The PDK used here is IHP SG13G2 with a modified .lib file: the timing, capacitance and power values were changed, while the .lef, .gds and wire RC files are unchanged. All results below are for the modified .lib, and differ from what the original PDK gives.

[config.mk]
export PLATFORM = ihp-sg13g2
export DESIGN_NAME = age_issue_queue
export DESIGN_NICKNAME = d
export VERILOG_FILES = /design/src/rtl/age_issue_queue.sv
export SDC_FILE = /design/constraint.sdc
export NUM_CORES = 1
export LEC_CHECK = 0
export ABC_AREA = 1
export BUFFER_PORTS_ARGS = -buffer_cell sg13g2_buf_2
export CAP_MARGIN = 20
export CORE_ASPECT_RATIO = 0.5
export CORE_UTILIZATION = 55
export DETAILED_ROUTE_END_ITERATION = 7
export HOLD_SLACK_MARGIN = 0.1
export LIB_FILES = /design/modified/sg13g2_stdcell_typ_1p20V_25C.lib
export PLACE_DENSITY_LB_ADDON = 0.05
export SYNTH_ARGS = -nofsm -noshare
export SYNTH_HDL_FRONTEND = slang
export SYNTH_SLANG_ARGS = --single-unit
[constraint.sdc]
create_clock -name clk -period 11.7 [get_ports clk]
set_clock_uncertainty 0.2 [all_clocks]
set_input_delay 1.17 -clock clk [delete_from_list [all_inputs] [get_ports clk]]
set_output_delay 1.17 -clock clk [all_outputs]
set_load 0.02 [all_outputs]
[src/rtl/age_issue_queue.sv]
`default_nettype none
// ============================================================================
//  Module      : age_issue_queue
//  Description : ALU issue queue with multi-port wake-up, oldest-ready select
//                by ROB age (relative to rob_head) and selective squash of
//                wrong-path uops younger than a mispredicted branch.
//  Revision    : 1.0 - initial release
// ============================================================================
module age_issue_queue #(
    parameter int IQ_SIZE       = 8,
    parameter int IQ_IDX_BITS   = 3,
    parameter int PHYS_REG_BITS = 6,
    parameter int ROB_IDX_BITS  = 4,
    parameter int NUM_WAKEUP    = 2
) (
    input  logic                                  clk,
    input  logic                                  rst_n,
    input  logic                                  flush,
    input  logic                                  squash_en,
    input  logic [ROB_IDX_BITS-1:0]               squash_rob_idx,
    input  logic [ROB_IDX_BITS-1:0]               rob_head,
    input  logic                                  dispatch_en,
    input  logic [3:0]                            dispatch_alu_op,
    input  logic                                  dispatch_alu_src,
    input  logic [31:0]                           dispatch_imm,
    input  logic [PHYS_REG_BITS-1:0]              dispatch_phys_rs1,
    input  logic [PHYS_REG_BITS-1:0]              dispatch_phys_rs2,
    input  logic [PHYS_REG_BITS-1:0]              dispatch_phys_rd,
    input  logic                                  dispatch_src1_ready,
    input  logic                                  dispatch_src2_ready,
    input  logic [ROB_IDX_BITS-1:0]               dispatch_rob_idx,
    output logic                                  dispatch_ready,
    input  logic [NUM_WAKEUP-1:0]                 wakeup_en,
    input  logic [NUM_WAKEUP*PHYS_REG_BITS-1:0]   wakeup_phys_rd,
    output logic                                  issue_valid,
    output logic [3:0]                            issue_alu_op,
    output logic                                  issue_alu_src,
    output logic [31:0]                           issue_imm,
    output logic [PHYS_REG_BITS-1:0]              issue_phys_rs1,
    output logic [PHYS_REG_BITS-1:0]              issue_phys_rs2,
    output logic [PHYS_REG_BITS-1:0]              issue_phys_rd,
    output logic [ROB_IDX_BITS-1:0]               issue_rob_idx,
    input  logic                                  issue_ack,
    output logic [IQ_IDX_BITS:0]                  iq_count
);

    localparam int c_CNT_W = IQ_IDX_BITS + 1;

    // Per-slot state
    logic [IQ_SIZE-1:0]        r_valid;
    logic [IQ_SIZE-1:0]        r_src1_rdy;
    logic [IQ_SIZE-1:0]        r_src2_rdy;
    logic [3:0]                r_alu_op  [IQ_SIZE];
    logic                      r_alu_src [IQ_SIZE];
    logic [31:0]               r_imm     [IQ_SIZE];
    logic [PHYS_REG_BITS-1:0]  r_rs1     [IQ_SIZE];
    logic [PHYS_REG_BITS-1:0]  r_rs2     [IQ_SIZE];
    logic [PHYS_REG_BITS-1:0]  r_rd      [IQ_SIZE];
    logic [ROB_IDX_BITS-1:0]   r_rob     [IQ_SIZE];
    logic [c_CNT_W-1:0]        r_count;

    // Combinational helpers
    logic [IQ_SIZE-1:0]        w_ready;
    logic [IQ_SIZE-1:0]        w_squash_hit;
    logic [ROB_IDX_BITS-1:0]   w_age [IQ_SIZE];
    logic [ROB_IDX_BITS-1:0]   w_sq_age;
    logic [ROB_IDX_BITS-1:0]   w_best_age;
    logic [IQ_SIZE-1:0]        w_sel_oh;
    logic                      w_sel_found;
    logic [IQ_SIZE-1:0]        w_free_oh;
    logic                      w_free_found;
    logic                      w_issue_fire;
    logic                      w_disp_fire;
    logic [IQ_SIZE-1:0]        w_valid_nxt;
    logic [IQ_SIZE-1:0]        w_src1_nxt;
    logic [IQ_SIZE-1:0]        w_src2_nxt;
    logic [c_CNT_W-1:0]        w_count_nxt;

    // True when any enabled broadcast port carries a non-zero tag equal to tag
    function automatic logic f_woken(
        input logic [PHYS_REG_BITS-1:0]            tag,
        input logic [NUM_WAKEUP-1:0]               en,
        input logic [NUM_WAKEUP*PHYS_REG_BITS-1:0] tags
    );
        logic hit;
        hit = 1'b0;
        for (int k = 0; k < NUM_WAKEUP; k++) begin
            if (en[k] && (tags[k*PHYS_REG_BITS +: PHYS_REG_BITS] != '0) &&
                (tags[k*PHYS_REG_BITS +: PHYS_REG_BITS] == tag)) begin
                hit = 1'b1;
            end
        end
        return hit;
    endfunction

    // Age is the modular distance from rob_head, so wrap-around compares correctly
    assign w_sq_age = squash_rob_idx - rob_head;

    genvar gi;
    for (gi = 0; gi < IQ_SIZE; gi++) begin : g_entry
        assign w_ready[gi]      = r_valid[gi] && r_src1_rdy[gi] && (r_src2_rdy[gi] || r_alu_src[gi]);
        assign w_age[gi]        = r_rob[gi] - rob_head;
        assign w_squash_hit[gi] = (w_age[gi] > w_sq_age);
    end

    // Oldest-ready select; strict less-than keeps the lowest slot on equal age
    always_comb begin
        w_sel_oh    = '0;
        w_sel_found = 1'b0;
        w_best_age  = '0;
        for (int i = 0; i < IQ_SIZE; i++) begin
            if (w_ready[i] && (!w_sel_found || (w_age[i] < w_best_age))) begin
                w_sel_oh    = '0;
                w_sel_oh[i] = 1'b1;
                w_sel_found = 1'b1;
                w_best_age  = w_age[i];
            end
        end
    end

    // Lowest-numbered free slot, from the registered valid vector only
    always_comb begin
        w_free_oh    = '0;
        w_free_found = 1'b0;
        for (int i = 0; i < IQ_SIZE; i++) begin
            if (!r_valid[i] && !w_free_found) begin
                w_free_oh[i] = 1'b1;
                w_free_found = 1'b1;
            end
        end
    end

    // Issue port fields, zero when nothing is selected
    always_comb begin
        issue_alu_op   = '0;
        issue_alu_src  = 1'b0;
        issue_imm      = '0;
        issue_phys_rs1 = '0;
        issue_phys_rs2 = '0;
        issue_phys_rd  = '0;
        issue_rob_idx  = '0;
        for (int i = 0; i < IQ_SIZE; i++) begin
            if (w_sel_oh[i]) begin
                issue_alu_op   = r_alu_op[i];
                issue_alu_src  = r_alu_src[i];
                issue_imm      = r_imm[i];
                issue_phys_rs1 = r_rs1[i];
                issue_phys_rs2 = r_rs2[i];
                issue_phys_rd  = r_rd[i];
                issue_rob_idx  = r_rob[i];
            end
        end
    end

    assign issue_valid    = w_sel_found;
    assign iq_count       = r_count;
    assign dispatch_ready = (r_count < c_CNT_W'(IQ_SIZE)) && !flush && !squash_en;
    assign w_issue_fire   = w_sel_found && issue_ack;
    assign w_disp_fire    = dispatch_en && dispatch_ready && w_free_found;

    // Next valid/ready vectors: issue and squash remove, dispatch inserts, flush wins
    always_comb begin
        w_valid_nxt = r_valid;
        w_src1_nxt  = r_src1_rdy;
        w_src2_nxt  = r_src2_rdy;
        w_count_nxt = '0;
        for (int i = 0; i < IQ_SIZE; i++) begin
            if (r_valid[i]) begin
                w_src1_nxt[i] = r_src1_rdy[i] | f_woken(r_rs1[i], wakeup_en, wakeup_phys_rd);
                w_src2_nxt[i] = r_src2_rdy[i] | f_woken(r_rs2[i], wakeup_en, wakeup_phys_rd);
            end
            if (w_issue_fire && w_sel_oh[i]) begin
                w_valid_nxt[i] = 1'b0;
            end
            if (squash_en && w_squash_hit[i]) begin
                w_valid_nxt[i] = 1'b0;
            end
            if (w_disp_fire && w_free_oh[i]) begin
                w_valid_nxt[i] = 1'b1;
                w_src1_nxt[i]  = dispatch_src1_ready |
                                 f_woken(dispatch_phys_rs1, wakeup_en, wakeup_phys_rd);
                w_src2_nxt[i]  = dispatch_src2_ready |
                                 f_woken(dispatch_phys_rs2, wakeup_en, wakeup_phys_rd);
            end
            if (flush) begin
                w_valid_nxt[i] = 1'b0;
            end
            w_count_nxt = w_count_nxt + c_CNT_W'(w_valid_nxt[i]);
        end
    end

    // Valid, ready and occupancy registers
    always_ff @(posedge clk or negedge rst_n) begin
        if (!rst_n) begin
            r_valid    <= '0;
            r_src1_rdy <= '0;
            r_src2_rdy <= '0;
            r_count    <= '0;
        end else begin
            r_valid    <= w_valid_nxt;
            r_src1_rdy <= w_src1_nxt;
            r_src2_rdy <= w_src2_nxt;
            r_count    <= w_count_nxt;
        end
    end

    // Payload capture into the slot chosen for dispatch
    always_ff @(posedge clk or negedge rst_n) begin
        if (!rst_n) begin
            for (int i = 0; i < IQ_SIZE; i++) begin
                r_alu_op[i]  <= '0;
                r_alu_src[i] <= 1'b0;
                r_imm[i]     <= '0;
                r_rs1[i]     <= '0;
                r_rs2[i]     <= '0;
                r_rd[i]      <= '0;
                r_rob[i]     <= '0;
            end
        end else begin
            for (int i = 0; i < IQ_SIZE; i++) begin
                if (w_disp_fire && w_free_oh[i]) begin
                    r_alu_op[i]  <= dispatch_alu_op;
                    r_alu_src[i] <= dispatch_alu_src;
                    r_imm[i]     <= dispatch_imm;
                    r_rs1[i]     <= dispatch_phys_rs1;
                    r_rs2[i]     <= dispatch_phys_rs2;
                    r_rd[i]      <= dispatch_phys_rd;
                    r_rob[i]     <= dispatch_rob_idx;
                end
            end
        end
    end

endmodule
`default_nettype wire

[ihp-sg13g2_excerpts/config.mk]
# Excerpt of ihp-sg13g2/config.mk
# A value set with ?= is a default, which the design's own settings replace.
export DONT_USE_CELLS += \
sg13g2_lgcp_1 \
sg13g2_sighold \
sg13g2_slgcp_1 \
sg13g2_dfrbp_2
export IO_PLACER_V ?= Metal2
export IO_PLACER_H ?= Metal3
export CORE_MARGIN ?= 17.5
export PLACE_DENSITY ?= 0.65
export MIN_ROUTING_LAYER    ?= Metal2
export MAX_ROUTING_LAYER    ?= Metal5
[ihp-sg13g2_excerpts/tech.lef]
# Excerpt of ihp-sg13g2/lef/sg13g2_tech.lef
LAYER Metal2
  TYPE ROUTING ;
  DIRECTION VERTICAL ;
  PITCH 0.48 ;
  WIDTH 0.20 ;
END Metal2
LAYER Metal3
  TYPE ROUTING ;
  DIRECTION HORIZONTAL ;
  PITCH 0.42 ;
  WIDTH 0.20 ;
END Metal3
LAYER Metal4
  TYPE ROUTING ;
  DIRECTION VERTICAL ;
  PITCH 0.48 ;
  WIDTH 0.20 ;
END Metal4
LAYER Metal5
  TYPE ROUTING ;
  DIRECTION HORIZONTAL ;
  PITCH 0.42 ;
  WIDTH 0.20 ;
END Metal5
# Excerpt of ihp-sg13g2/lef/sg13g2_stdcell.lef
SITE CoreSite
  CLASS CORE ;
  SIZE 0.48 BY 3.78 ;
END CoreSite
[ihp-sg13g2_excerpts/setRC.tcl]
# Excerpt of ihp-sg13g2/setRC.tcl
# kohm/um and pF/um, for estimates until the routed wires are extracted.
set_layer_rc -layer Metal2 -resistance 2.53519E-03 -capacitance 1.69121E-04
set_layer_rc -layer Metal3 -resistance 1.54329E-03 -capacitance 1.82832E-04
set_layer_rc -layer Metal4 -resistance 6.31424E-04 -capacitance 1.66454E-04
set_layer_rc -layer Metal5 -resistance 6.84051E-04 -capacitance 8.57431E-05
set_wire_rc -signal -resistance 2.07259E-03 -capacitance 1.73072E-04
set_wire_rc -clock -resistance 2.48603E-03 -capacitance 1.44812E-04
[ihp-sg13g2_excerpts/modified/cells.lib]
/* modified .lib: these are not the original PDK's values */
/* An excerpt, not the whole library; the values are the modified ones that the flow read. Cells:
   for some kinds of gate, the type with the most total area after synthesis (run 1). It also covers
   part of the worst setup path after layout (run 1). Delay tables are given for some arcs of that
   path, cut to the rows and columns near its slews and loads. Where several tables fit an arc's
   edges, the slowest sets its delay; tables that set no delay on this path are left out. Further
   tables are examples, with their first few index points only. Everything else is left out. */
/* /design/modified/sg13g2_stdcell_typ_1p20V_25C.lib (modified) */
library (sg13g2_stdcell_typ_1p20V_25C) {
  delay_model : table_lookup;
  capacitive_load_unit (1,pf);
  leakage_power_unit : "1pW";
  time_unit : "1ns";
  voltage_unit : "1V";
  input_threshold_pct_fall : 50;
  input_threshold_pct_rise : 50;
  nom_voltage : 1.2;
  output_threshold_pct_fall : 50;
  output_threshold_pct_rise : 50;
  slew_lower_threshold_pct_fall : 20;
  slew_lower_threshold_pct_rise : 20;
  slew_upper_threshold_pct_fall : 80;
  slew_upper_threshold_pct_rise : 80;
  power_lut_template (POWER_7x7ds1) {
    variable_1 : input_transition_time;
    variable_2 : total_output_net_capacitance;
  }
  lu_table_template (TIMING_DELAY_7x7ds1) {
    variable_1 : input_net_transition;
    variable_2 : total_output_net_capacitance;
  }
  power_lut_template (passive_POWER_7x1ds1) {
    variable_1 : input_transition_time;
  }
  cell (sg13g2_a22oi_1) {
    area : 10.8486;
    cell_leakage_power : 226.35;
    pin (Y) {
      direction : "output";
      function : "!((A1*A2)+(B1*B2))";
      max_capacitance : 0.3;
      timing () {
        related_pin : "A1";
        timing_sense : negative_unate;
        timing_type : combinational;
        when : "(A2 * B1)";
        cell_fall (TIMING_DELAY_7x7ds1) {
          index_1 ("0.174, 0.3294, 0.6408");
          index_2 ("0.001, 0.0234");
          values ( \
            "0.120583, 0.273899", \
            "0.156455, 0.348521", \
            "0.206571, 0.460456" \
          );
        }
      }
    }
    pin (A1) {
      direction : "input";
      capacitance : 0.00341397;
    }
    pin (A2) {
      direction : "input";
      capacitance : 0.00340526;
    }
    pin (B1) {
      direction : "input";
      capacitance : 0.00334166;
    }
    pin (B2) {
      direction : "input";
      capacitance : 0.00331693;
    }
  }
  cell (sg13g2_and4_1) {
    area : 14.5152;
    cell_leakage_power : 271.917;
    pin (X) {
      direction : "output";
      function : "(A*B*C*D)";
      max_capacitance : 0.3;
      timing () {
        related_pin : "A";
        timing_sense : positive_unate;
        timing_type : combinational;
        cell_rise (TIMING_DELAY_7x7ds1) {
          index_1 ("0.0186, 0.0966, 0.174");
          index_2 ("0.001, 0.0234, 0.039");
          values ( \
            "0.106956, 0.184851, 0.227685", \
            "0.135228, 0.213768, 0.256526", \
            "0.158319, 0.237721, 0.280764" \
          );
        }
      }
    }
    pin (A) {
      direction : "input";
      capacitance : 0.00296221;
    }
    pin (B) {
      direction : "input";
      capacitance : 0.00311974;
    }
    pin (C) {
      direction : "input";
      capacitance : 0.00311399;
    }
    pin (D) {
      direction : "input";
      capacitance : 0.00312394;
    }
  }
  cell (sg13g2_buf_1) {
    area : 7.2576;
    cell_leakage_power : 211.809;
    pin (X) {
      direction : "output";
      function : "A";
      max_capacitance : 0.3;
    }
    pin (A) {
      direction : "input";
      capacitance : 0.00264817;
    }
  }
  cell (sg13g2_buf_2) {
    area : 9.072;
    pin (X) {
      direction : "output";
      function : "A";
      max_capacitance : 0.6;
      timing () {
        related_pin : "A";
        timing_sense : positive_unate;
        timing_type : combinational;
        cell_rise (TIMING_DELAY_7x7ds1) {
          index_1 ("0.0186, 0.0966, 0.174");
          index_2 ("0.001, 0.0468");
          values ( \
            "0.0454153, 0.102224", \
            "0.0757418, 0.133426", \
            "0.0953637, 0.154247" \
          );
        }
      }
    }
    pin (A) {
      direction : "input";
      capacitance : 0.00306453;
    }
  }
  cell (sg13g2_dfrbpq_1) {
    area : 48.9888;
    cell_leakage_power : 1082.29;
    pin (Q) {
      direction : "output";
      function : "IQ";
      max_capacitance : 0.3;
      timing () {
        related_pin : "CLK";
        timing_sense : non_unate;
        timing_type : rising_edge;
        cell_rise (TIMING_DELAY_7x7ds1) {
          index_1 ("0.0186, 0.0966");
          index_2 ("0.001, 0.0234, 0.039");
          values ( \
            "0.200079, 0.283592, 0.339036", \
            "0.24817, 0.332419, 0.388012" \
          );
        }
      }
    }
    pin (CLK) {
      direction : "input";
      capacitance : 0.00393295;
      internal_power () {
        rise_power (passive_POWER_7x1ds1) {
          index_1 ("0.0186, 0.0966, 0.174");
          values ( \
            "0.0119305, 0.0115133, 0.0115419" \
          );
        }
      }
    }
    pin (D) {
      direction : "input";
      capacitance : 0.00201586;
    }
    pin (RESET_B) {
      direction : "input";
      capacitance : 0.00722306;
    }
    ff (IQ,IQN) {
      clear : "RESET_B'";
      clocked_on : "CLK";
      next_state : "D";
    }
  }
  cell (sg13g2_inv_1) {
    area : 5.4432;
    cell_leakage_power : 112.776;
    pin (Y) {
      direction : "output";
      function : "!(A)";
      max_capacitance : 0.3;
      timing () {
        related_pin : "A";
        timing_sense : negative_unate;
        timing_type : combinational;
        cell_rise (TIMING_DELAY_7x7ds1) {
          index_1 ("0.3294, 0.6408");
          index_2 ("0.039, 0.0648");
          values ( \
            "0.364866, 0.479557", \
            "0.493771, 0.643702" \
          );
        }
      }
    }
    pin (A) {
      direction : "input";
      capacitance : 0.00344094;
    }
  }
  cell (sg13g2_mux2_1) {
    area : 18.144;
    cell_leakage_power : 490.215;
    pin (X) {
      direction : "output";
      function : "(!S*A0)+(S*A1)";
      max_capacitance : 0.3;
      timing () {
        related_pin : "A0";
        timing_sense : positive_unate;
        timing_type : combinational;
        cell_rise (TIMING_DELAY_7x7ds1) {
          index_1 ("0.0186, 0.0966, 0.174");
          index_2 ("0.001, 0.0234");
          values ( \
            "0.0979808, 0.185564", \
            "0.142025, 0.230021", \
            "0.171996, 0.2611" \
          );
        }
      }
    }
    pin (A0) {
      direction : "input";
      capacitance : 0.00400399;
    }
    pin (A1) {
      direction : "input";
      capacitance : 0.00415384;
    }
    pin (S) {
      direction : "input";
      capacitance : 0.00727245;
    }
  }
  cell (sg13g2_nand2_1) {
    area : 7.2576;
    cell_leakage_power : 169.803;
    pin (Y) {
      direction : "output";
      function : "!(A*B)";
      max_capacitance : 0.3;
      internal_power () {
        related_pin : "B";
        rise_power (POWER_7x7ds1) {
          index_1 ("0.0186, 0.0966");
          index_2 ("0.001, 0.0234, 0.039");
          values ( \
            "0.00153452, 0.00165058, 0.00163117", \
            "0.00141451, 0.0015435, 0.00154758" \
          );
        }
      }
    }
    pin (A) {
      direction : "input";
      capacitance : 0.00395372;
    }
    pin (B) {
      direction : "input";
      capacitance : 0.00408002;
    }
  }
  cell (sg13g2_nand2_2) {
    area : 10.8864;
    pin (Y) {
      direction : "output";
      function : "!(A*B)";
      max_capacitance : 0.6;
      timing () {
        related_pin : "A";
        timing_sense : negative_unate;
        timing_type : combinational;
        cell_fall (TIMING_DELAY_7x7ds1) {
          index_1 ("0.0186, 0.0966");
          index_2 ("0.001, 0.0468");
          values ( \
            "0.0199865, 0.0925106", \
            "0.0350382, 0.122317" \
          );
        }
      }
    }
    pin (A) {
      direction : "input";
      capacitance : 0.00766052;
    }
    pin (B) {
      direction : "input";
      capacitance : 0.00782699;
    }
  }
  cell (sg13g2_nand4_1) {
    area : 10.8864;
    pin (Y) {
      direction : "output";
      function : "!(A*B*C*D)";
      max_capacitance : 0.3;
      timing () {
        related_pin : "A";
        timing_sense : negative_unate;
        timing_type : combinational;
        cell_rise (TIMING_DELAY_7x7ds1) {
          index_1 ("0.0186, 0.0966, 0.174");
          index_2 ("0.001, 0.0234, 0.039");
          values ( \
            "0.0196232, 0.0653417, 0.0964721", \
            "0.0378182, 0.0964786, 0.128549", \
            "0.0468516, 0.121308, 0.156956" \
          );
        }
      }
    }
    pin (A) {
      direction : "input";
      capacitance : 0.00393331;
    }
    pin (B) {
      direction : "input";
      capacitance : 0.00412417;
    }
    pin (C) {
      direction : "input";
      capacitance : 0.00414983;
    }
    pin (D) {
      direction : "input";
      capacitance : 0.0041091;
    }
  }
  cell (sg13g2_nor2_1) {
    area : 7.2576;
    cell_leakage_power : 160.872;
    pin (Y) {
      direction : "output";
      function : "!(A+B)";
      max_capacitance : 0.3;
      timing () {
        related_pin : "A";
        timing_sense : negative_unate;
        timing_type : combinational;
        cell_rise (TIMING_DELAY_7x7ds1) {
          index_1 ("0.0186, 0.0966");
          index_2 ("0.001, 0.0234, 0.039");
          values ( \
            "0.0352362, 0.14525, 0.220665", \
            "0.0551129, 0.171394, 0.247062" \
          );
        }
      }
    }
    pin (A) {
      direction : "input";
      capacitance : 0.00340556;
    }
    pin (B) {
      direction : "input";
      capacitance : 0.00326935;
    }
  }
  cell (sg13g2_o21ai_1) {
    area : 9.072;
    cell_leakage_power : 144.37;
    pin (Y) {
      direction : "output";
      function : "!((A1+A2)*B1)";
      max_capacitance : 0.3;
      timing () {
        related_pin : "B1";
        timing_sense : negative_unate;
        timing_type : combinational;
        when : "(!A1 * A2)";
        cell_rise (TIMING_DELAY_7x7ds1) {
          index_1 ("0.0186, 0.0966");
          index_2 ("0.001, 0.0234");
          values ( \
            "0.032502, 0.12879", \
            "0.0619901, 0.182597" \
          );
        }
      }
      internal_power () {
        related_pin : "B1";
        rise_power (POWER_7x7ds1) {
          index_1 ("0.0186, 0.0966");
          index_2 ("0.001, 0.0234");
          values ( \
            "0.00162257, 0.00211461", \
            "0.00147563, 0.00188848" \
          );
        }
      }
    }
    pin (A1) {
      direction : "input";
      capacitance : 0.00397843;
    }
    pin (A2) {
      direction : "input";
      capacitance : 0.00394191;
    }
    pin (B1) {
      direction : "input";
      capacitance : 0.00378736;
    }
  }
  cell (sg13g2_xnor2_1) {
    area : 14.5152;
    cell_leakage_power : 233.72;
    pin (Y) {
      direction : "output";
      function : "!(A^B)";
      max_capacitance : 0.3;
      timing () {
        related_pin : "A";
        timing_sense : non_unate;
        timing_type : combinational;
        cell_rise (TIMING_DELAY_7x7ds1) {
          index_1 ("0.174, 0.3294, 0.6408");
          index_2 ("0.001, 0.0234");
          values ( \
            "0.107961, 0.26854", \
            "0.132849, 0.322108", \
            "0.164235, 0.408197" \
          );
        }
      }
    }
    pin (A) {
      direction : "input";
      capacitance : 0.00550935;
    }
    pin (B) {
      direction : "input";
      capacitance : 0.00498654;
    }
  }
}
(results with the modified .lib)
# Word-level counts from Yosys, hierarchy flattened
# Cells that the tools add are included.
[totals] reg_bits=500 inputBits=89 out_inout_bits=65 elab_cells=544
[op_classes] add_sub_neg=16 order_cmp=16 n_eq_ne=36 mux=226 bitwise=32 n_reduce_logical=144
[op_table] operator="$mux W32" n=8
[op_table] operator="$eq A6 B6 Y1" n=36
[op_table] operator="$mux W1" n=164
[op_table] operator="$mux W6" n=24
[op_table] operator="$logic_and A1 B1 Y1" n=97
[op_table] operator="$mux W4" n=23
[op_table] operator="$mux W8" n=5
[op_table] operator="$sub A4 B4 Y4" n=9
[op_table] operator="$gt A4 B4 Y1" n=8
[op_table] operator="$or A1 B1 Y1" n=32
[op_table] operator="$lt A4 B4 Y1" n=7
[op_table] operator="$logic_not A1 Y1" n=22
[op_table] operator="$add A4 B1 Y4" n=4
[op_table] operator="$reduce_bool A2 Y1" n=8
[op_table] operator="$logic_or A1 B1 Y1" n=15
[op_table] operator="$reduce_bool A6 Y1" n=2
[op_table] operator="$add A3 B1 Y4" n=1
[op_table] operator="$lt A4 B4 Y1 const B" n=1
[op_table] operator="$add A2 B1 Y3" n=1
[op_table] operator="$mux W3" n=1
[op_table] operator="$add A1 B1 Y2" n=1
[op_table] operator="$mux W2" n=1

# Depth between registers and ports, before layout
# Gate-level depths: netlist (run 1).
[logic_depth] depth_word=44 depth_mapped=82

# Worst setup path after synthesis (run 1)
# No wires, ideal clock.
[synth_timing] path_type="input to output" start="input rob_head[1]" end="output issue_imm[31]" t_arrival_ps=4939 required_ps=10330 setup_slack_ps=5391 path_stages=66 n_path_buf=5 path_cell_list="buf_16 -> inv_8 -> nand2_2 -> nand3_1 -> and2_1 -> buf_1 -> nand2_1 -> nand2_1 -> nand2_1 -> nand3_1 -> nand2_2 -> nand2_2 -> nand2_1 -> nand2_2 -> nand2_1 -> nand2_2 -> inv_4 -> nand2_2 -> (+30 left out) -> nor2_2 -> nand2_2 -> nand2_2 -> nand2_2 -> nand2b_2 -> nand3_1 -> nor2b_1 -> nor2b_1 -> nand2_1 -> nand2_2 -> nand2_2 -> buf_8 -> nand2_1 -> buf_1 -> inv_1 -> buf_1 -> a221oi_1 -> nand4_1"
[synth_between] elab_chain_len=38
[synth_lines] item="start: declaration" line="21" rtl="input logic [ROB_IDX_BITS-1:0] rob_head,"
[synth_lines] item="$sub A4 B4 Y4" line="102" rtl="assign w_age[gi] = r_rob[gi] - rob_head;"
[synth_lines] item="$mux W4" line="112" rtl="if (w_ready[i] && (!w_sel_found || (w_age[i] < w_best_age))) begin"
[synth_lines] item="$lt A4 B4 Y1" line="112"
[synth_lines] item="$logic_or A1 B1 Y1" line="112"
[synth_lines] item="$logic_and A1 B1 Y1" line="112"
[synth_lines] item="$mux W4 or $mux W1 (tied branches)" line="112"
[synth_lines] item="$lt A4 B4 Y1 or $logic_not A1 Y1 (tied branches)" line="112"
[synth_lines] item="$logic_or A1 B1 Y1" line="112"
[synth_lines] item="(+16 left out)"
[synth_lines] item="$logic_and A1 B1 Y1" line="112"
[synth_lines] item="$mux W4 or $mux W1 (tied branches)" line="112"
[synth_lines] item="$lt A4 B4 Y1 or $logic_not A1 Y1 (tied branches)" line="112"
[synth_lines] item="$logic_or A1 B1 Y1" line="112"
[synth_lines] item="$logic_and A1 B1 Y1" line="112"
[synth_lines] item="$mux W8 *" line="112"
[synth_lines] item="$mux W32 (7 in a row)" line="143" rtl="if (w_sel_oh[i]) begin"
[synth_lines] item="$mux W32 *" line="143"
[synth_lines] item="end: declaration" line="38" rtl="output logic [31:0] issue_imm,"
# Every way passes the cells marked *; elsewhere a longest branch is shown, timed or not.

# Worst setup path after layout (run 1)
[layout_timing] start="input rob_head[1]" end="output issue_imm[3]"
# Same word-level chain as after synthesis.

# Cells and area after synthesis (run 1), for the excerpt's cell types
[synth_cell_usage] cell_type="dfrbpq_1" n=500 area_um2=24494.4
[synth_cell_usage] cell_type="nand2_1" n=447 area_um2=3244.1
[synth_cell_usage] cell_type="o21ai_1" n=325 area_um2=2948.4
[synth_cell_usage] cell_type="a22oi_1" n=233 area_um2=2527.7
[synth_cell_usage] cell_type="nor2_1" n=331 area_um2=2402.3
[synth_cell_usage] cell_type="buf_1" n=241 area_um2=1749.1
[synth_cell_usage] cell_type="inv_1" n=226 area_um2=1230.2
[synth_cell_usage] cell_type="xnor2_1" n=81 area_um2=1175.7
[synth_cell_usage] cell_type="nand4_1" n=85 area_um2=925.3
[synth_cell_usage] cell_type="nand2_2" n=78 area_um2=849.1
[synth_cell_usage] cell_type="and4_1" n=10 area_um2=145.2
[synth_cell_usage] cell_type="mux2_1" n=2 area_um2=36.3
[synth_cell_usage] cell_type="buf_2" n=2 area_um2=18.1
[synth_cell_usage] cell_type="other types (23)" n=621 area_um2=6677.0
[synth_cell_usage] cell_type="all cells" n=3182 area_um2=48423.0

# Cell delays on the worst setup path of the routed design (run 1)
# Loads are pin plus wire capacitance. Wire resistance can move a delay away from a plain table lookup.
[layout_launch] path_type="input to output" input_arrival_ns=1.1700
[layout_path_arcs] cell_type="buf_2" pins="A -> X" edges="rise -> rise" wire_delay_in_ns=0.0001 input_slew_ns=0.0001 output_load_pF=0.0228 arc_delay_ns=0.0650 t_out_ns=1.2351
[layout_path_arcs] cell_type="buf_1" pins="A -> X" edges="rise -> rise" wire_delay_in_ns=0.0001 input_slew_ns=0.0449 output_load_pF=0.0548 arc_delay_ns=0.1731 t_out_ns=1.4084
[layout_path_arcs] cell_type="xnor2_1" pins="A -> Y" edges="rise -> rise" wire_delay_in_ns=0.0003 input_slew_ns=0.1840 output_load_pF=0.0128 arc_delay_ns=0.1950 t_out_ns=1.6037
[layout_path_arcs] cell_type="nand2_1" pins="A -> Y" edges="rise -> fall" wire_delay_in_ns=0.0002 input_slew_ns=0.1554 output_load_pF=0.0045 arc_delay_ns=0.0597 t_out_ns=1.6635
[layout_path_arcs] cell_type="o21ai_1" pins="B1 -> Y" edges="fall -> rise" wire_delay_in_ns=0.0000 input_slew_ns=0.0431 output_load_pF=0.0127 arc_delay_ns=0.0959 t_out_ns=1.7595
[layout_path_arcs] cell_type="nand2_1" pins="A -> Y" edges="rise -> fall" wire_delay_in_ns=0.0002 input_slew_ns=0.1967 output_load_pF=0.0043 arc_delay_ns=0.0643 t_out_ns=1.8239
[layout_path_arcs] cell_type="o21ai_1" pins="B1 -> Y" edges="fall -> rise" wire_delay_in_ns=0.0000 input_slew_ns=0.0471 output_load_pF=0.0070 arc_delay_ns=0.0715 t_out_ns=1.8955
[layout_path_arcs] cell_type="xor2_1" pins="B -> X" edges="rise -> rise" wire_delay_in_ns=0.0001 input_slew_ns=0.1350 output_load_pF=0.0280 arc_delay_ns=0.2980 t_out_ns=2.1936
[layout_path_arcs] cell_type="inv_2" pins="A -> Y" edges="rise -> fall" wire_delay_in_ns=0.0007 input_slew_ns=0.2756 output_load_pF=0.0152 arc_delay_ns=0.1209 t_out_ns=2.3152
[layout_path_arcs] cell_type="a21oi_2" pins="A2 -> Y" edges="fall -> rise" wire_delay_in_ns=0.0001 input_slew_ns=0.0897 output_load_pF=0.0093 arc_delay_ns=0.1268 t_out_ns=2.4421
[layout_path_arcs] cell_type="nand2_2" pins="B -> Y" edges="rise -> fall" wire_delay_in_ns=0.0001 input_slew_ns=0.0902 output_load_pF=0.0219 arc_delay_ns=0.0765 t_out_ns=2.5186
[layout_path_arcs] cell_type="nand2_2" pins="A -> Y" edges="fall -> rise" wire_delay_in_ns=0.0002 input_slew_ns=0.0576 output_load_pF=0.0500 arc_delay_ns=0.0809 t_out_ns=2.5997
[layout_path_arcs] cell_type="(+37 left out)"
[layout_path_arcs] cell_type="nand2_1" pins="A -> Y" edges="fall -> rise" wire_delay_in_ns=0.0000 input_slew_ns=0.0302 output_load_pF=0.0106 arc_delay_ns=0.0394 t_out_ns=4.6244
[layout_path_arcs] cell_type="nand2_2" pins="A -> Y" edges="rise -> fall" wire_delay_in_ns=0.0001 input_slew_ns=0.0396 output_load_pF=0.0104 arc_delay_ns=0.0396 t_out_ns=4.6641
[layout_path_arcs] cell_type="nand2_2" pins="A -> Y" edges="fall -> rise" wire_delay_in_ns=0.0001 input_slew_ns=0.0331 output_load_pF=0.0081 arc_delay_ns=0.0251 t_out_ns=4.6893
[layout_path_arcs] cell_type="nand2_1" pins="A -> Y" edges="rise -> fall" wire_delay_in_ns=0.0000 input_slew_ns=0.0291 output_load_pF=0.0836 arc_delay_ns=0.2673 t_out_ns=4.9566
[layout_path_arcs] cell_type="inv_1" pins="A -> Y" edges="fall -> rise" wire_delay_in_ns=0.0042 input_slew_ns=0.3407 output_load_pF=0.0540 arc_delay_ns=0.4365 t_out_ns=5.3973
[layout_path_arcs] cell_type="buf_1" pins="A -> X" edges="rise -> rise" wire_delay_in_ns=0.0006 input_slew_ns=0.3600 output_load_pF=0.0482 arc_delay_ns=0.2230 t_out_ns=5.6209
[layout_path_arcs] cell_type="buf_1" pins="A -> X" edges="rise -> rise" wire_delay_in_ns=0.0005 input_slew_ns=0.1637 output_load_pF=0.0673 arc_delay_ns=0.2342 t_out_ns=5.8555
[layout_path_arcs] cell_type="buf_1" pins="A -> X" edges="rise -> rise" wire_delay_in_ns=0.0021 input_slew_ns=0.2251 output_load_pF=0.0606 arc_delay_ns=0.2302 t_out_ns=6.0879
[layout_path_arcs] cell_type="buf_1" pins="A -> X" edges="rise -> rise" wire_delay_in_ns=0.0008 input_slew_ns=0.2033 output_load_pF=0.0536 arc_delay_ns=0.2104 t_out_ns=6.2992
[layout_path_arcs] cell_type="a22oi_1" pins="A1 -> Y" edges="rise -> fall" wire_delay_in_ns=0.0004 input_slew_ns=0.1807 output_load_pF=0.0059 arc_delay_ns=0.1563 t_out_ns=6.4559
[layout_path_arcs] cell_type="nand4_1" pins="A -> Y" edges="fall -> rise" wire_delay_in_ns=0.0000 input_slew_ns=0.1210 output_load_pF=0.0084 arc_delay_ns=0.0616 t_out_ns=6.5175
[layout_path_arcs] cell_type="buf_2" pins="A -> X" edges="rise -> rise" wire_delay_in_ns=0.0001 input_slew_ns=0.0619 output_load_pF=0.0231 arc_delay_ns=0.0897 t_out_ns=6.6073
[layout_capture] t_arrival_ns=6.6077 required_ns=10.3300 setup_slack_ns=3.7223

(results with the modified .lib)
==> metrics, run 1 <==
Metal4 WL approximately 5.5 mm; first-pass GRT wire length 183 mm; Critical-path top delay cell inv_1; crit path DAT 6610 ps; worst hold slack 157 ps; share of layout cells above drive strength 1 between 10% and 20%; Metal2 Wirelength 55.3 mm; Reg power frac 56.2%; CP endpoint kind output pin; Initial DRT Pass Iterations 7; Worst setup SP type primary input; Sw Ratio 19.1%; die area 0.111 mm2; most frequent CP cell nand2_2; core area approximately 0.087 mm2; Top Ports 154; Avg Inst Size Synth between 15 and 20 um2; Routed WL between 100 and 150 mm; Seq/Total Area, Yosys 50.6%; mux cell area share after synthesis less than 1%; Yosys Warn Count 1; RSZ-0062 raised after global routing false; cts bufs inserted 80; Routed WL per cell 34.5 um; Total Routing Usage GR a little over an eighth; DRC 0; Overflow after GRT 0; WHS Endpoint r_imm[55]$_DFFE_PN0P_; Mapped Cells 3182; Max Buffers Root-to-Sink 3; Final Hold Viols 0; Final HPWL DP between 90 and 100 mm; post-synthesis cell area 0.0484 mm2; Post-synth top flop dfrbpq_1; ANT nets after route 0; slowest stage delay, CP 440 ps; Worst-path clk slew 20 ps; Req. time, crit path approximately 10000 ps; Max-slew headroom between 60% and 70%; number of global-route vias before repair between 20000 and 25000; layout net count 3597; port buffer count 153; pins over their fanout limit 1; start of the worst register-to-register path r_valid[0]$_DFF_PN0_; Min-Delay Startpoint r_imm[55]$_DFFE_PN0P_; Core Util, Final 62.0%; count leader, synth dfrbpq_1; largest family of logic cells by synthesized area simple AND/OR/NAND/NOR gates; Pwr Total 4.78 mW; failing checks fanout limit; Clock power frac 37.2%; Commonest cells post-synth dfrbpq_1, nand2_1, nor2_1, o21ai_1, buf_1; flops & latches, synth 500; clk root buf buf_16; initial antenna violation count 0; Synth Net Count ~3300; Synth area leader dfrbpq_1; Synth-to-Final Area Change 11.5%; drt via density 6.96; clk sinks 500; vias post-DR roughly 24000; row count 55; Slew Viols, Final 0; Metal3 WL 59.9 mm; Top Family by Delay on Critical Path simple AND/OR/NAND/NOR gates; final setup vio count 0; Tmin final roughly 8000 ps; 1st-iter DRT viols 1819; maximum VDD drop 0.00287 V; maxcap violations 0; num tapcells 0; main area contributors after synthesis dfrbpq_1, nand2_1, o21ai_1; die height 245 um; Setup TNS 0 ps; XOR/XNOR share of the synthesized area 4.41%; Setup Buffers After CTS 0; top-area cell type share of the netlist area 50.6%; PwrDens just under 90 mW/mm2; H-tree levels 4; cts repair resizes 0; Worst Path Max Fanout 8; reg2reg path depth between 70 and 80; Hold Path Depth 2; Post-CTS Hold Fix Bufs 0; Gate power share 6.6%; Pint 3.87 mW; status finished, violations left; Die X-Extent about 450 um; HP Class flip-flop to flip-flop; Synth cell types 36; Sw Pwr 0.912 mW; Buf/Inv on CP 11; post-synthesis compound-gate area fraction between 10% and 20%; critical path class primary input to output pin; clock tree from TritonCTS done; worst-skew pair later-pin latency 260 ps; Leak 4350 nW; largest net degree at the start of global routing 17; Worst Tran Pin Value 845 ps; Reg-to-Reg End iq_count[1]$_DFF_PN0_; Initial Util 55.6%; Tcrit/Tclk final 68.2%; GP Congestion 0.542; Reg2Reg Setup Slack 5970 ps; Max Fclk 125 MHz; ant diodes 0; simple logic cell fraction of the synthesized area about a fifth
[worst min-delay path, cell delays in order (launching register included)]
cell	delay (ps)
dfrbpq_1	230
nand2_1	30
o21ai_1	50
[worst max-delay path by stage]
stage           startpoint            end  slack, ps  cells past startpoint
6_report       rob_head[1]   issue_imm[3]       3720                     61
5_1_grt        rob_head[0]  issue_imm[22]       3220                     71
4_1_cts        rob_head[1]  issue_imm[22]       3730                     63
3_5_place_dp   rob_head[1]  issue_imm[22]       3750                     63
3_3_place_gp   rob_head[1]  issue_imm[17]       3880                     61
2_1_floorplan  rob_head[1]  issue_imm[31]       5390                     66
[power groups by stage]
stage               Sequential, mW  Combinational [mW]  Clock, mW
finish                        2.69               0.314       1.78
global route                  2.70               0.345       1.84
CTS                           2.69               0.309       1.78
detailed placement            2.70               0.308          0
global placement              2.70               0.302          0
floorplan                     2.68               0.207          0
[metrics by stage]
stage	setup WS, ps	std cells	instance area (um2)
finish	3720	3508	54000
floorplan	5390	3182	48400
global placement	3880	3426	50300
CTS	3730	3508	54000
global route	3220	3508	54000
detailed placement	3750	3426	50300
[flip-flops by register name, summed over array words and instances, names as in the netlist]
signal and flops:
r_src1_rdy 8, r_imm 256, r_alu_op 32, r_valid 8, r_rd 48, r_rs2 48, r_rs1 48, r_rob 32
r_src2_rdy 8, iq_count 4, r_alu_src 8
[layout make-up]
type,instances,area (um2)
Clock buffer,81,3670
Sequential cell,500,24500
Clock inverter,1,10.9
Inverter,242,1390
Fill cell,4561,33100
Multi-Input combinational cell,2184,20500
Timing Repair Buffer,500,3910
[logic make-up after synthesis]
| group | after synthesis |
|---|---|
| XOR/XNOR | 147 |
| AO/OA/AOI/OAI | 848 |
| multiplexers | 2 |
| flip-flops | 500 |
| AND/OR/NAND/NOR | 1187 |
| buffers and inverters | 498 |
[routing by layer]
| layer | track usage, % | part of all wire (%) | vias up |
|---|---|---|---|
| Metal2 | 29.9 | 46 | 11700 |
| Metal1 | - | - | 11900 |
| Metal3 | 24.9 | 50 | 835 |
| Metal5 | 0.0544 | 0.25 | - |
| Metal4 | 0.523 | 4.5 | 46 |
[cell usage in the layout (no fill, tap or decap), drive strengths merged]
cell    instances
nand3          74
a21oi         223
a21o            5
nor4           16
dfrbpq        500
and4           10
xnor2          81
a22oi         233
nand2         525
nand2b         40
xor2           66
and2           11
inv           243
and3            2
a221oi         62
nor2          339
nor3           29
nand4          85
buf           581
nor2b          48
mux2            2
o21ai         325
nand3b          8
Power figures use the tool's default switching activity.
==> run 2: changes to the inputs <==
- clock period: 11.7 -> 8.09 ns (I/O delays scaled with it)
(results with the modified .lib)
==> run 2 against run 1 <==
The flow still finishes with violations (fanout limit). Largest cell class unchanged. Highest routed layer unchanged. Global-route usage is essentially flat. Power grew 45%. Die area did not move.
==> metrics, run 2 (same netlist as run 1, synthesis figures left out) <==
Max Buffers Root-to-Sink 3 (unchanged); HP Class flip-flop to flip-flop; DRC 0 (unchanged); core area 0.0871 mm2 (unchanged); die height 245 um (unchanged); Filler cells 4532 (-0.64%); failing checks fanout limit; reg2reg path depth 68 (-4.2%); Leak 4350 nW (+0.12%); CP endpoint kind output pin; critical path class primary input to output pin; Die X-Extent 455 um (unchanged); Synth-to-Final Area Change 11.6%; Total Routing Usage GR 13.8% (about the same); worst-skew pair later-pin latency 280 ps (+20 ps); Worst Path Max Fanout 8 (unchanged); Final Hold Viols 0 (unchanged); Top Ports 154 (unchanged); Req. time, crit path 7080 ps (-3250 ps); Post-CTS Hold Fix Bufs 0 (unchanged); slowest stage delay, CP 390 ps (-50 ps); cts repair resizes 0 (unchanged); status finished, violations left; commonest non-fill, non-tap cell in the layout dfrbpq_1; GP Congestion 0.551 (+1.7%); ANT nets after route 0 (unchanged); commonest cells after routing, fill and taps aside dfrbpq_1, nand2_1, buf_1, nor2_1, o21ai_1; H-tree levels 4 (unchanged); cts bufs inserted 80 (unchanged); largest net degree at the start of global routing 17 (unchanged); Max-slew headroom 76.1% (+9.8 points); Metal3 WL 60.3 mm (+0.73%); start of the worst register-to-register path r_valid[0]$_DFF_PN0_; 1st-iter DRT viols 1549 (-15%); Initial Util 55.6% (unchanged); Final HPWL DP 92.1 mm (about the same); num tapcells 0 (unchanged); Largest Register r_imm; die area 0.111 mm2 (unchanged); Setup TNS 0 ps (unchanged); layout net count 3606 (+0.25%); final setup vio count 0 (unchanged); Metal2 Wirelength 55.2 mm (-0.17%); pre-CTS setup slack 963 ps (-2780 ps); clock tree from TritonCTS done; initial antenna violation count 0 (unchanged); port buffer count 153 (unchanged); Max Fclk approximately 140 MHz; Initial DRT Pass Iterations 5 (-2); Worst-path clk slew 20 ps (about the same); share of layout cells above drive strength 1 10.1% (+0.088 points); Tmin final 7220 ps; sequential cell area 0.0245 mm2 (unchanged); vias post-DR 24400 (+0.070%); first-pass GRT wire length 183 mm (about the same); Worst Setup SP rob_head[1]; crit path DAT 6210 ps (-400 ps); ant diodes 0 (unchanged); Reg-to-Reg End iq_count[1]$_DFF_PN0_; Critical-path top delay cell nand2_1; crit path capture issue_phys_rs1[4]; Routed WL per cell 34.5 um (about the same); max reg flops 256 (unchanged); Tcrit/Tclk final a little under 90%; PwrDens 128 mW/mm2 (+44%); fin worst setup slack 869 ps (-2850 ps); maxcap violations 0 (unchanged); clk sinks 500 (unchanged); clk root buf buf_16; pins over their fanout limit 1 (unchanged); Slew Viols, Final 0 (unchanged); area of the multi-input gates 0.0205 mm2 (unchanged); Routed WL 121 mm (+0.20%); RSZ-0062 raised after global routing false; Worst setup SP type primary input; Overflow after GRT 0 (unchanged); most frequent CP cell nand2_2; maximum VDD drop 0.00194 V (-32%); Setup Buffers After CTS 0 (unchanged); row count 55 (unchanged); Metal4 WL 4.87 mm (-11%); Reg2Reg Setup Slack 2340 ps (-3630 ps); number of global-route vias before repair 24900 (+0.15%); Worst Tran Pin Value 599 ps (-246 ps); drt via density 6.94 (-0.19%)
-- run 2: cell type report --
| class | instances | share of cell area, % |
|---|---|---|
| clock buffers | 81 | 6.80 |
| multi-input cells | 2184 | 37.9 |
| clock inverters | 1 | 0.0201 |
| flip-flops and latches | 500 | 45.3 |
| repair buffers | 509 | 7.36 |
| inverters | 242 | 2.57 |
-- run 2: worst max-delay path: cells and delay by family --
kind                   cells  cell delay [ps]
AND/OR/NAND/NOR           44             2700
buffers and inverters     10             1550
AO/OA/AOI/OAI              6              670
XOR/XNOR                   2              450
-- run 2: how the worst min path moves through the flow --
stage,startpoint,to,slack (ps),cells past startpoint
after floorplan,r_alu_op[6]$_DFFE_PN0P_,r_alu_op[6]$_DFFE_PN0P_,130,2
after global routing,r_imm[39]$_DFFE_PN0P_,r_imm[39]$_DFFE_PN0P_,170,2
after global placement,r_imm[147]$_DFFE_PN0P_,r_imm[147]$_DFFE_PN0P_,150,2
after CTS,r_imm[135]$_DFFE_PN0P_,r_imm[135]$_DFFE_PN0P_,160,2
after detailed placement,r_imm[242]$_DFFE_PN0P_,r_imm[242]$_DFFE_PN0P_,150,2
final,r_imm[135]$_DFFE_PN0P_,r_imm[135]$_DFFE_PN0P_,150,2
-- run 2: power by group --
group          total (mW)  switching [mW]  internal (mW)
Sequential           3.89          0.0876           3.80
Clock                2.58           0.922           1.65
Combinational       0.452           0.311          0.141
Total                6.92            1.32           5.59
-- run 2: metal layers --
layer | GRT usage [%] | share of wire (%) | vias to the layer above
Metal5 | 0.203 | 0.64 | -
Metal4 | 0.486 | 4.0 | 67
Metal3 | 25.1 | 50 | 789
Metal2 | 29.5 | 46 | 11700
Metal1 | - | - | 11900
-- run 2: stage by stage --
stage / hold slack (ps) / power (mW) / cell area, um2 / cells / utilization (%)
4_1_cts: 158 / 6.91 / 54100 / 3517 / 62.1
2_1_floorplan: 133 / 4.18 / 48400 / 3182 / -
3_5_place_dp: 150 / 4.36 / 50400 / 3435 / 57.8
5_1_grt: 167 / 7.07 / 54100 / 3517 / 62.1
6_report: 153 / 6.92 / 54100 / 3517 / 62.1
3_3_place_gp: 146 / 4.35 / 50400 / 3435 / 57.8
==> run 3: changes to the inputs <==
- clock period: 8.09 -> 6.88 ns (I/O delays scaled with it)
(results with the modified .lib)
==> run 3 against run 2 <==
The flow still finishes with violations (fanout limit). Sequential share of layout area fell by 0.17 points. Worst setup slack lost 490 ps. Highest routed layer unchanged. Power is 18% higher. Design area up 0.37%. Die area is the same. First-iteration DRC count grew 5.8%. Largest cell class unchanged.
==> metrics, run 3 (same netlist as run 1, synthesis figures left out) <==
status finished, violations left; failing checks fanout limit; Buf/Inv on CP 11 (+1); Initial DRT Pass Iterations 5 (unchanged); DRC 0 (unchanged); start of the worst register-to-register path r_valid[0]$_DFF_PN0_; Synth-to-Final Area Change 12.0%; Worst Path Max Fanout 8 (unchanged); Slew Viols, Final 0 (unchanged); Reg power frac 56.2% (about the same); Final HPWL DP 92.5 mm (+0.43%); ant diodes 0 (unchanged); Largest Register r_imm; initial antenna violation count 0 (unchanged); share of layout cells above drive strength 1 10.7% (+0.57 points); clock tree from TritonCTS done; vias post-DR 24700 (+1.2%); Stages on worst setup path 70 (+13%); Worst-path clk slew 20 ps (about the same); commonest cells after routing, fill and taps aside dfrbpq_1, nand2_1, buf_1, nor2_1, o21ai_1; Worst Tran Pin Value 743 ps (+144 ps); H-tree levels 4 (unchanged); Max-slew headroom 70.4% (-5.7 points); Critical-path top delay cell inv_1; fin cells 3534 (+0.48%); first-pass GRT wire length 183 mm (-0.31%); cts bufs inserted 80 (unchanged); reg2reg path depth 74 (+8.8%); critical path class primary input to output pin; drt via density 6.99 (+0.73%); Pint 6.58 mW (+18%); GP Congestion 0.552 (+0.31%); HP Class flip-flop to flip-flop; crit path DAT 5620 ps (-590 ps); area of the multi-input gates 0.0205 mm2 (about the same); Leak 4330 nW (-0.59%); Die X-Extent 455 um (unchanged); Placed Cells 3449 (+0.41%); slowest stage delay, CP 330 ps (-60 ps); Top Ports 154 (unchanged); Gate power share 6.6% (about the same); core area 0.0871 mm2 (unchanged); Sw Pwr 1.56 mW (+18%); CP endpoint kind output pin; pins over their fanout limit 1 (unchanged); pre-CTS setup slack 398 ps (-565 ps); Filler cells 4530 (-0.044%); Total Routing Usage GR 13.7% (-0.031 points); RSZ-0062 raised after global routing false; commonest non-fill, non-tap cell in the layout dfrbpq_1; layout net count 3623 (+0.47%); Tcrit/Tclk final 94.5%; clk root buf buf_16; die area 0.111 mm2 (unchanged); clk sinks 500 (unchanged); Final Cell Area 0.0543 mm2 (+0.37%); final setup vio count 0 (unchanged); num tapcells 0 (unchanged); Tmin final 6500 ps; Core Util, Final 62.3% (+0.23 points); Max Fclk 154 MHz; most frequent CP cell nand2_2; row count 55 (unchanged); Setup TNS 0 ps (unchanged); PwrDens 150 mW/mm2 (+17%); Top Family by Delay on Critical Path simple AND/OR/NAND/NOR gates; 1st-iter DRT viols 1639 (+5.8%); port buffer count 153 (unchanged); maximum VDD drop 0.00283 V (+46%); Min-Delay Startpoint r_imm[135]$_DFFE_PN0P_; Overflow after GRT 0 (unchanged); Worst setup SP type primary input; Final Hold Viols 0 (unchanged); fin worst setup slack 375 ps (-494 ps); worst hold slack 155 ps (+1.76 ps); Initial Util 55.6% (unchanged); Pwr Total 8.14 mW (+18%); Routed WL per cell 34.4 um (-0.25%); Post-Place Cell Area 0.0505 mm2 (+0.34%); largest net degree at the start of global routing 17 (unchanged); Routed WL 121 mm (+0.23%); Max Buffers Root-to-Sink 3 (unchanged); maxcap violations 0 (unchanged); worst-skew pair later-pin latency 270 ps (about the same); die height 245 um (unchanged); Req. time, crit path 5990 ps (-1090 ps); ANT nets after route 0 (unchanged); Hold Path Depth 2 (unchanged); Clock power frac 37.2% (about the same); Worst Setup SP rob_head[1]; Sw Ratio 19.2% (+0.081 points); number of global-route vias before repair 24700 (-0.75%); sequential cell area 0.0245 mm2 (unchanged); max reg flops 256 (unchanged)
run 3: layout make-up:
cell class,instances,area share (%)
Clock buffer,81,6.77
Sequential cell,500,45.1
Clock inverter,1,0.0201
Multi-Input combinational cell,2184,37.8
Timing Repair Buffer,526,7.69
Inverter,242,2.57
run 3: what timing repair did:
action                                  in CTS  in global routing
endpoints found under the setup margin       0                 36
setup buffers                                0                  3
hold buffers                                 0                  0
resized for setup                            0                  4
run 3: worst paths after layout:
path / endpoint / slack, ps
worst max-delay path: issue_phys_rs2[4] / 380
worst min-delay path: r_imm[135]$_DFFE_PN0P_ / 150
worst max register to register: iq_count[1]$_DFF_PN0_ / 1250
worst min register to register: r_imm[135]$_DFFE_PN0P_ / 150
max in group asynchronous: r_rs1[32]$_DFFE_PN0P_ / 4330
min in group asynchronous: r_imm[43]$_DFFE_PN0P_ / 630
run 3: layer usage:
layer   vias to the layer above  track usage (%)  part of all wire [%]  wire, um
Metal5                        -            0.145                  0.59       722
Metal4                       61            0.501                   4.5      5490
Metal3                      841             24.8                    49     59800
Metal2                    11900             29.8                    46     55400
Metal1                    11900                -                     -         -
run 3: power groups by stage:
stage	combinational (mW)	sequential (mW)	clock, mW
2_1_floorplan	0.352	4.56	0
3_3_place_gp	0.514	4.60	0
3_5_place_dp	0.525	4.60	0
4_1_cts	0.529	4.57	3.03
5_1_grt	0.588	4.59	3.14
6_report	0.538	4.57	3.03
run 3: worst register-to-register path: cells and delay by family (launching register included):
family | cells | stage delay [ps]
flip-flops | 1 | 310
buffers and inverters | 7 | 830
AND/OR/NAND/NOR | 65 | 3880
AO/OA/AOI/OAI | 2 | 260
